`src/rtl/mux4_rr_arbiter_if.sv`:
```
// mux4_rr_arbiter_if: request/grant bundle between four requesters and the
// round-robin arbiter that owns the select of the shared 4:1 data mux.
`timescale 1ns/1ps

interface mux4_rr_arbiter_if;
  logic [3:0] req;
  logic [3:0] grant;
  logic [1:0] sel;
  logic       valid;
  logic       timeout;

  modport master (output req, input grant, input sel, input valid, input timeout);
  modport slave  (input req, output grant, output sel, output valid, output timeout);
endinterface

```
`src/rtl/mux4_rr_arbiter.sv`:
```
// mux4_rr_arbiter: round-robin owner of the shared 4:1 mux select.
// A winner keeps the grant until it drops its request; the released owner
// becomes lowest priority and every hand-over passes through one idle cycle.
// Optional feature macro: MUX4_ARB_TIMEOUT_EN forces a release after
// MAX_HOLD consecutive grant cycles and pulses 'timeout' once afterwards.
`timescale 1ns/1ps

module mux4_rr_arbiter #(
  parameter int MAX_HOLD = 8,
  parameter int HOLD_W   = 4
) (
  input  logic               clk,
  input  logic               rst_n,
  mux4_rr_arbiter_if.slave   bus
);

  typedef enum logic {IDLE, GRANT} state_t;

  state_t     state;
  logic [1:0] owner;
  logic [3:0] grant_q;
  logic [1:0] sel_q;
  logic       valid_q;
  logic [1:0] winner;
  logic [1:0] idx;

  // Out-of-range hold limits would make the timeout compare unreachable.
  if (MAX_HOLD < 1 || MAX_HOLD > (2 ** HOLD_W) - 1) begin : g_bad_max_hold
    $error("mux4_rr_arbiter: MAX_HOLD outside 1..2^HOLD_W-1");
  end

  // Rotating priority: scan from the farthest candidate (owner itself) to the
  // nearest (owner+1) so the nearest asserted request wins.
  always_comb begin
    winner = owner;
    idx    = owner;
    for (int k = 4; k >= 1; k--) begin
      idx = owner + 2'(k);
      if (bus.req[idx]) begin
        winner = idx;
      end
    end
  end

`ifdef MUX4_ARB_TIMEOUT_EN
  logic [HOLD_W-1:0] hold_cnt;
  logic              timeout_q;

  // Arbitration FSM with hold counter; a forced release after MAX_HOLD cycles
  // behaves like a voluntary one except for the one-cycle timeout pulse.
  always_ff @(posedge clk or negedge rst_n) begin
    if (!rst_n) begin
      state     <= IDLE;
      owner     <= 2'd3;
      grant_q   <= 4'b0000;
      sel_q     <= 2'd0;
      valid_q   <= 1'b0;
      hold_cnt  <= '0;
      timeout_q <= 1'b0;
    end else begin
      case (state)
        IDLE: begin
          timeout_q <= 1'b0;
          if (|bus.req) begin
            owner    <= winner;
            grant_q  <= 4'b0001 << winner;
            sel_q    <= winner;
            valid_q  <= 1'b1;
            hold_cnt <= HOLD_W'(1);
            state    <= GRANT;
          end
        end
        GRANT: begin
          if (!bus.req[owner]) begin
            grant_q <= 4'b0000;
            valid_q <= 1'b0;
            state   <= IDLE;
          end else if (hold_cnt == HOLD_W'(MAX_HOLD)) begin
            grant_q   <= 4'b0000;
            valid_q   <= 1'b0;
            timeout_q <= 1'b1;
            state     <= IDLE;
          end else begin
            hold_cnt <= hold_cnt + HOLD_W'(1);
          end
        end
        default: state <= IDLE;
      endcase
    end
  end

  assign bus.timeout = timeout_q;
`else
  // Arbitration FSM without a hold limit: the owner keeps the mux until it
  // drops its own request.
  always_ff @(posedge clk or negedge rst_n) begin
    if (!rst_n) begin
      state   <= IDLE;
      owner   <= 2'd3;
      grant_q <= 4'b0000;
      sel_q   <= 2'd0;
      valid_q <= 1'b0;
    end else begin
      case (state)
        IDLE: begin
          if (|bus.req) begin
            owner   <= winner;
            grant_q <= 4'b0001 << winner;
            sel_q   <= winner;
            valid_q <= 1'b1;
            state   <= GRANT;
          end
        end
        GRANT: begin
          if (!bus.req[owner]) begin
            grant_q <= 4'b0000;
            valid_q <= 1'b0;
            state   <= IDLE;
          end
        end
        default: state <= IDLE;
      endcase
    end
  end

  assign bus.timeout = 1'b0;
`endif

  assign bus.grant = grant_q;
  assign bus.sel   = sel_q;
  assign bus.valid = valid_q;

endmodule

```
`src/flat_wrapper.sv`:
```
// flat-port wrapper written by rule: the top's interface ports become plain ports
module mux4_rr_arbiter_flat 
#(
  parameter int MAX_HOLD = 8,
  parameter int HOLD_W   = 4
)
  (clk, rst_n, bus_req, bus_grant, bus_sel, bus_valid, bus_timeout);
  mux4_rr_arbiter_if bus_i ();
  input  logic clk;
  input  logic rst_n;
  input wire logic [$bits(bus_i.req)-1:0] bus_req;
  output wire logic [$bits(bus_i.grant)-1:0] bus_grant;
  output wire logic [$bits(bus_i.sel)-1:0] bus_sel;
  output wire logic [$bits(bus_i.valid)-1:0] bus_valid;
  output wire logic [$bits(bus_i.timeout)-1:0] bus_timeout;
  assign bus_i.req = bus_req;
  assign bus_grant = bus_i.grant;
  assign bus_sel = bus_i.sel;
  assign bus_valid = bus_i.valid;
  assign bus_timeout = bus_i.timeout;
  mux4_rr_arbiter #(.MAX_HOLD(MAX_HOLD), .HOLD_W(HOLD_W)) u_core (.clk(clk), .rst_n(rst_n), .bus(bus_i));
endmodule
```
`config.mk`:
```
export PLATFORM = ihp-sg13g2
export DESIGN_NAME = mux4_rr_arbiter_flat
export DESIGN_NICKNAME = d
export VERILOG_FILES = /design/src/rtl/mux4_rr_arbiter_if.sv /design/src/rtl/mux4_rr_arbiter.sv /design/src/flat_wrapper.sv
export SDC_FILE = /design/constraint.sdc
export NUM_CORES = 1
export LEC_CHECK = 0
export BUFFER_PORTS_ARGS = -buffer_cell sg13g2_buf_4
export CORE_AREA = 30 30 93 96
export CTS_CLUSTER_DIAMETER = 150
export DETAILED_ROUTE_END_ITERATION = 8
export DIE_AREA = 0 0 123 126
export PLACE_DENSITY_LB_ADDON = 0.05
export RECOVER_POWER = 50
export SLEW_MARGIN = 10
export SYNTH_ARGS = -nofsm -noshare
export SYNTH_HDL_FRONTEND = slang
export SYNTH_SLANG_ARGS = --single-unit
```
`constraint.sdc`:
```
create_clock -name clk -period 1.9 [get_ports clk]
set_input_delay 0.095 -clock clk [delete_from_list [all_inputs] [get_ports clk]]
set_output_delay 0.095 -clock clk [all_outputs]
set_load 0.05 [all_outputs]
```
==> metrics, run 1 <==
mapped cell area about 1000 um^2; sequential fraction of the synthesis area between 40% and 50%; first-pass GRT wire length roughly 3 mm; layout cell share with drive strength beyond 1 approximately 16%; top cells by area, synth dfrbpq_1 48%, nand2_1 6.4%, nand3_1 6.2%, buf_16 4.5%, nor2_1 4.3%; Synth cell types 20; Commonest cells post-synth 10 x dfrbpq_1, 9 x nand2_1, 7 x nand3_1, 6 x nor2_1; max-fanout violation count 0; Metal4 usage 0%; dpl ws 0.7905 ns; Slew @ Worst Pin around 0.28 ns; via count about 450; worst r2r src u_core.owner[1]; post-cts resize count 0; Starting DRT DRC Count 16; Max VDD drop 3439 uV; crit-path max FO 6; Tot Pwr 0.9550 mW; initial core utilization between 20% and 30%; die height about 130 um; antenna violations before repair 0; TNS Setup 0 ns; Placed Area 1152 um^2; Gate Count Post-Synth 61; Setup Fix Bufs, Post-CTS 0; CTS clk-pin slew, worst paths 0.05 ns; post-route ant nets 0; syn_nets 67; reg2reg end u_core.bus.grant[0]; # setup viols final 0; Synth Warn # 1; gpl congestion 0.4776; vias in the first global route roughly 480; post-DP HPWL 1.540 mm; Worst EP required between 1.5 and 2 ns; FF+latch count, synth 10; drt total wl between 1.5 and 2 mm; Final Worst Setup Slack slightly below 0.8 ns; clk_skew 0.005231 ns; Power Dens Cells between 800 and 900 nW/um^2; CTS buffer count 3; Post-CTS Hold Buffers 0; worst-case reg-to-reg path depth 6; router iterations before antenna repair 3; core area 4010 um^2; Antenna diodes 0; htree depth 1; worst-case clock buffer depth 2; Placed Instances 73; final non-filler cell total 76; largest net degree at the start of global routing 9; FF-to-FF setup slack roughly 0.78 ns; # rows 17; Worst Path Arrival between 1 and 1.5 ns; drt wl/cell 25.45 um; I/O Buffers 12; f_max roughly 0.90 GHz; io pins 14; Die W roughly 120 um; Die ar. roughly 15000 um^2; global route hottest layer Metal2; leakage power 183.3 nW; Residual DRC 0; tap cells 0; Rel. slew slack ~89%; Top FF cell, synth dfrbpq_1; CP Capture Type register; Critical Path Source Type register; Max-Cap Viols 0; Metal3 Usage GRT around 3.2%; post-synth top area cell dfrbpq_1; fin area roughly 1200 um^2; WHS ~0.14 ns; post-synth top area share ~48%; global route overflow 0; final cycle utilization of the critical path about three fifths; CP Class register to register; Area growth syn-to-layout 13.01%; later-pin clock latency in the skew report 0.16 ns; Net count, final 84; top-count cell post-synth dfrbpq_1; post-layout min period 1.115 ns; via/cell ratio just under 6; CTS root buffer buf_2; GR Util Metal2 between 3 and 4%; max-slew violations 0; all-layer global routing usage roughly 1.8%; status finished clean; clk sinks 10; CTS tree built; setup repair after global routing missed its margin false; min-delay worst type input port to asynchronous set/reset pin; Final Hold Violating Endpoints 0; fin util 28.69%; syn_area_per_cell 16.69 um^2
[routing by layer]
| metal | wire, um | share of wire (%) |
|---|---|---|
| Metal5 | 0 | 0 |
| Metal4 | 0 | 0 |
| Metal3 | 954 | 49 |
| Metal2 | 979 | 51 |
[how the worst max path moves through the flow]
stage,from,end,slack (ns),depth (start not counted)
after floorplan,u_core.owner[1],u_core.bus.grant[2],0.96,6
after global placement,u_core.owner[1],u_core.bus.grant[0],0.81,6
after detailed placement,u_core.owner[1],u_core.bus.grant[0],0.79,6
after CTS,u_core.owner[1],u_core.bus.grant[0],0.78,6
after global routing,u_core.owner[1],u_core.bus.grant[2],0.72,6
final,u_core.owner[1],u_core.bus.grant[0],0.78,6
[placed cells by master (no fill, tap or decap)]
cell	instances
nand2_1	9
buf_2	3
a21o_1	2
inv_1	3
or2_1	4
nor3_1	2
mux4_1	1
o21ai_1	4
nor2_1	6
and3_1	1
nand3_1	7
a22oi_1	1
nor4_2	1
dfrbpq_1	10
buf_1	7
mux2_1	1
tielo	1
nand3b_1	2
a21oi_1	3
buf_4	8
[critical path: stages, from the launching register on]
cell and delay (ns):
dfrbpq_1 0.23, buf_1 0.15, mux2_1 0.18, nand2_1 0.04, nand3_1 0.15, or2_1 0.16, o21ai_1 0.08
[cells by family (layout without fill, tap and decap cells)]
group | Yosys count | count (layout) | synth area share [%]
AND/OR/NAND/NOR | 32 | 32 | 28.17
AO/OA/AOI/OAI | 10 | 10 | 9.801
flip-flops | 10 | 10 | 48.13
buffers and inverters | 6 | 21 | 7.665
multiplexers | 2 | 2 | 5.526
other | 1 | 1 | 0.7130
[flip-flops by register name, summed over array words and instances (netlist names)]
register and flops:
u_core.bus.sel 2, u_core.bus.grant 4, u_core.owner 2, u_core.bus.valid 1, u_core.state 1
[cell type report]
cell class / instances / area, um^2
fillers: 276 / 2859
inverters: 3 / 16.33
multi-input cells: 44 / 442.7
tie cells: 1 / 7.258
flip-flops and latches: 10 / 489.9
repair buffers: 15 / 166.9
clock buffers: 3 / 27.22
[where the power goes]
part           internal (mW)  switching (mW)
combinational          0.152           0.255
sequential             0.429          0.0460
clock                 0.0314          0.0416
total                  0.612           0.343
(Power assumes the default switching activity.)
==> inputs of run 2 (changes only) <==
==> constraint.sdc (replaced) <==
create_clock -name clk -period 1 [get_ports clk]
set_input_delay 0.05 -clock clk [delete_from_list [all_inputs] [get_ports clk]]
set_output_delay 0.05 -clock clk [all_outputs]
set_load 0.05 [all_outputs]
==> metrics, run 2 (synthesis gave the netlist of run 1 again) <==
Max-Cap Viols 0; Die W 123 um; Critical Path Source Type register; worst-case reg-to-reg path depth 6; # setup viols final 0; Starting DRT DRC Count 15; Antenna diodes 0; layout cell share with drive strength beyond 1 17.28%; tap cells 0; router iterations before antenna repair 2; Worst EP required 1.03 ns; Tot Pwr 1.891 mW; drt wl/cell 24.14 um; Max VDD drop between 7000 and 8000 uV; final cycle utilization of the critical path 91.23%; # rows 17; io pins 14; clk_skew ~0.00086 ns; setup repair after global routing missed its margin false; antenna violations before repair 0; Power Dens Cells roughly 1600 nW/um^2; via count about 430; Area growth syn-to-layout 18.36%; Placed Instances 77; first-pass GRT wire length 3.052 mm; crit-path max FO 7; max-fanout violation count 0; global route overflow 0; CTS clk-pin slew, worst paths roughly 0.060 ns; status finished clean; f_max between 1 and 1.5 GHz; all-layer global routing usage 1.907%; htree depth 1; post-DP HPWL 1.620 mm; fin util 30.05%; initial core utilization between 20% and 30%; Setup Fix Bufs, Post-CTS 0; Worst Path Arrival 0.94 ns; most frequent cells in the layout 10 x buf_1, 10 x dfrbpq_1, 9 x nand2_1; post-route ant nets 0; CTS buffer count 3; die height about 130 um; worst r2r src u_core.owner[1]; post-layout min period just over 0.9 ns; max-slew violations 0; clk sinks 10; CTS tree built; DR WL Metal3 approximately 920 um; Final Hold Violating Endpoints 0; via/cell ratio between 5 and 6; Post-CTS Hold Buffers 0; Critical Path Slowest Stage Cell dfrbpq_1; WL Metal2 1.037 mm; reg2reg end u_core.owner[1]; Bufs and invs on worst path 2; gpl congestion 0.4779; fill count roughly 280; I/O Buffers 12; CP Cell Sequence buf_8 -> and3_1 -> nor3_1 -> or2_1 -> buf_2 -> o21ai_1; core area roughly 4000 um^2; Die ar. about 15000 um^2; worst-case clock buffer depth 2; TNS Setup 0 ns; min-delay worst type input port to asynchronous set/reset pin; DR WL Metal4 0 um; Crit path max-delay family simple AND/OR/NAND/NOR gates; FF-to-FF setup slack about 0.09 ns; Rel. slew slack roughly nine tenths; post-cts resize count 0; max reg flops 4; largest net degree at the start of global routing 9; CP Capture Type register; vias in the first global route 460; Slew @ Worst Pin about 0.24 ns; CTS root buffer buf_2; drt total wl between 1.5 and 2 mm; final non-filler cell total 81; Net count, final between 80 and 90; leakage power 177.3 nW; max incr delay on CP between 0.2 and 0.25 ns; later-pin clock latency in the skew report 0.16 ns; CP Class register to register; Residual DRC 0
## run 2: cell count changes in the layout (fill, tap and decap cells not counted)
| cell | delta |
|---|---|
| buf_1 | +3 |
| buf_2 | +1 |
| buf_8 | +1 |
## run 2: cell type report
type,instances,area [um^2],share of cell area (%)
clock buffer,3,27.22,2.259
inverter,3,16.33,1.355
timing repair buffer,20,221.4,18.37
sequential,10,489.9,40.66
multi-input combinational,44,442.7,36.75
tie,1,7.258,0.6024
## run 2: where the power goes
| group | internal, mW | switching [mW] |
|---|---|---|
| logic | 0.345 | 0.500 |
| registers | 0.814 | 0.0856 |
| clock network | 0.0599 | 0.0862 |
## run 2: per-layer routing
layer / share of wire (%) / up-vias / track usage, %
Metal1: - / 257 / -
Metal2: 53 / 177 / 4.512
Metal3: 47 / 0 / 3.264
Metal4: 0 / 0 / 0
Metal5: 0 / - / 0
## run 2: how the worst max path moves through the flow
stage | cells past startpoint | endpoint | startpoint | slack (ns)
after global routing | 6 | u_core.bus.grant[2] | u_core.owner[1] | 0.01
after CTS | 6 | u_core.bus.grant[3] | u_core.owner[1] | 0.06
final | 6 | u_core.owner[1] | u_core.owner[1] | 0.09
after floorplan | 6 | u_core.bus.grant[2] | u_core.owner[1] | 0.06
after detailed placement | 6 | u_core.bus.grant[3] | u_core.owner[1] | 0.08
after global placement | 6 | u_core.bus.grant[3] | u_core.owner[1] | 0.1
## run 2: through the flow
stage / cell area [um^2] / hold WS (ns) / setup WS, ns
floorplan: 1018 / 0.1470 / 0.06471
global placement: 1198 / 0.2314 / 0.09894
detailed placement: 1198 / 0.2299 / 0.08250
CTS: 1225 / 0.05773 / 0.06354
global route: 1205 / 0.07874 / 0.01281
finish: 1205 / 0.08465 / 0.08774
==> inputs of run 3 (changes only) <==
--- a/config.mk
+++ b/config.mk
@@ -6,12 +6,15 @@
 export NUM_CORES = 1
 export LEC_CHECK = 0
 export BUFFER_PORTS_ARGS = -buffer_cell sg13g2_buf_4
+export CELL_PAD_IN_SITES_DETAIL_PLACEMENT = 0
+export CELL_PAD_IN_SITES_GLOBAL_PLACEMENT = 1
 export CORE_AREA = 30 30 93 96
 export CTS_CLUSTER_DIAMETER = 150
 export DETAILED_ROUTE_END_ITERATION = 8
 export DIE_AREA = 0 0 123 126
 export PLACE_DENSITY_LB_ADDON = 0.05
 export RECOVER_POWER = 50
+export SETUP_SLACK_MARGIN = 0.05
 export SLEW_MARGIN = 10
 export SYNTH_ARGS = -nofsm -noshare
 export SYNTH_HDL_FRONTEND = slang
==> constraint.sdc (replaced) <==
create_clock -name clk -period 1 [get_ports clk]
set_input_delay 0.05 -clock clk [delete_from_list [all_inputs] [get_ports clk]]
set_output_delay 0.05 -clock clk [all_outputs]
set_load 0.005 [all_outputs]
==> metrics, run 3 (synthesis gave the netlist of run 1 again) <==
Placed Instances 76; Post-CTS Hold Buffers 0; max-slew violations 0; Max-Cap Viols 0; final non-filler cell total 87; tap cells 0; die height around 130 um; final cycle utilization of the critical path roughly 94%; Max VDD drop approximately 5700 uV; all-layer global routing usage under 10%; Critical Path Source Type register; leakage power about 180 nW; setup repair after global routing missed its margin true; layout cell share with drive strength beyond 1 18.39%; gpl congestion a little under 0.5; drt total wl around 2.1 mm; drt wl/cell 24.55 um; Sequential cell area 493.5 um^2; Residual DRC 0; # setup viols final 0; largest net degree at the start of global routing 8; global route overflow 0; Starting DRT DRC Count 39; Tot Pwr ~1.7 mW; most frequent cells in the layout 14 x buf_1, 10 x buf_4, 9 x nand2_1; Die ar. 15500 um^2; Rel. slew slack a little over 90%; worst-case clock buffer depth 2; Antenna diodes 0; Worst EP required about 1.0 ns; post-route ant nets 0; crit-path max FO 7; clk sinks 10; vias in the first global route 532; Final Hold Violating Endpoints 0; max reg flops 4; Die W between 100 and 150 um; Net count, final between 90 and 100; min-delay worst type input port to asynchronous set/reset pin; via/cell ratio about 5.6; via count about 490; status finished clean; htree depth 1; f_max 1.068 GHz; Power Dens Cells 1373 nW/um^2; router iterations before antenna repair 2; initial core utilization ~25%; Slew @ Worst Pin about 0.18 ns; CTS buffer count 3; CP Capture Type register; max-fanout violation count 0; antenna violations before repair 0; # rows 17; core area approximately 4000 um^2; later-pin clock latency in the skew report around 0.16 ns; CTS clk-pin slew, worst paths 0.06 ns; Worst Path Arrival 0.97 ns; commonest non-fill, non-tap cell in the layout buf_1; fill count approximately 280; clk_skew around 0.0016 ns; CP Class register to register; CTS tree built; io pins 14; Area growth syn-to-layout 24.06%; first-pass GRT wire length about 3.4 mm; I/O Buffers 12; area of the multi-input gates around 440 um^2; CTS root buffer buf_2; post-layout min period between 0.9 and 1 ns; post-DP HPWL roughly 1.7 mm
## run 3: changes by cell type in the layout (fill, tap and decap cells not counted)
cell / delta
buf_1: +4
buf_4: +2
dfrbpq_1: -2
dfrbpq_2: +2
dlygate4sd2_1: +2
buf_2: -1
buf_8: -1
## run 3: stage by stage
| stage | setup TNS (ns) | setup slack, ns | hold WS (ns) | area (um^2) | utilization, % |
|---|---|---|---|---|---|
| finish | 0 | 0.06390 | 0.1444 | 1263 | 31.49 |
| global route | -0.01617 | -0.01617 | 0.1545 | 1263 | 31.49 |
| CTS | 0 | 0.05557 | 0.07465 | 1234 | 30.77 |
| detailed placement | -0.2505 | -0.08308 | 0.2495 | 1174 | 29.28 |
| global placement | -0.1732 | -0.07087 | 0.2521 | 1174 | 29.28 |
| floorplan | 0 | 0.06471 | 0.1470 | 1018 | - |
## run 3: repair_timing
item	CTS	global route
setup buffers	3	5
gates resized for setup	2	0
setup endpoints to repair	6	5
pin swaps	2	1
## run 3: area by class of cell
class / instances / area share, %
sequential: 10 / 39.08
multi-input combinational: 44 / 35.06
timing repair buffer: 26 / 21.84
clock buffer: 3 / 2.155
inverter: 3 / 1.293
tie: 1 / 0.5747
## run 3: worst max-delay path, cell delays in order, from the launching register on
cell      delay, ns
dfrbpq_2       0.23
mux2_1         0.16
nand2_1        0.04
nand3_1        0.08
buf_4          0.10
or2_1          0.11
o21ai_1        0.08
## run 3: power breakdown
part	switching [mW]	internal [mW]
Combinational	0.286	0.380
Sequential	0.102	0.822
Clock	0.0827	0.0598
Total	0.471	1.26
## run 3: path summary, 6_finish.rpt
check	slack (ns)	start	endpoint	cells past startpoint
max reg2reg	0.06	u_core.owner[1]	u_core.bus.grant[0]	6
min reg2reg	0.28	u_core.bus.grant[2]	u_core.bus.grant[2]	2
min	0.14	rst_n	u_core.owner[1]	1
max	0.06	u_core.owner[1]	u_core.bus.grant[0]	6
min in group clk	0.25	bus_req[2]	u_core.bus.grant[2]	6
max in group asynchronous	0.61	rst_n	u_core.state	2
## run 3: layer usage
layer	vias to the layer above	part of all wire, %	global-route usage (%)	wire length [um]
Metal4	0	0	0	0
Metal5	-	0	0	0
Metal3	0	48	3.534	1016
Metal2	218	52	4.751	1120
Metal1	268	-	-	-
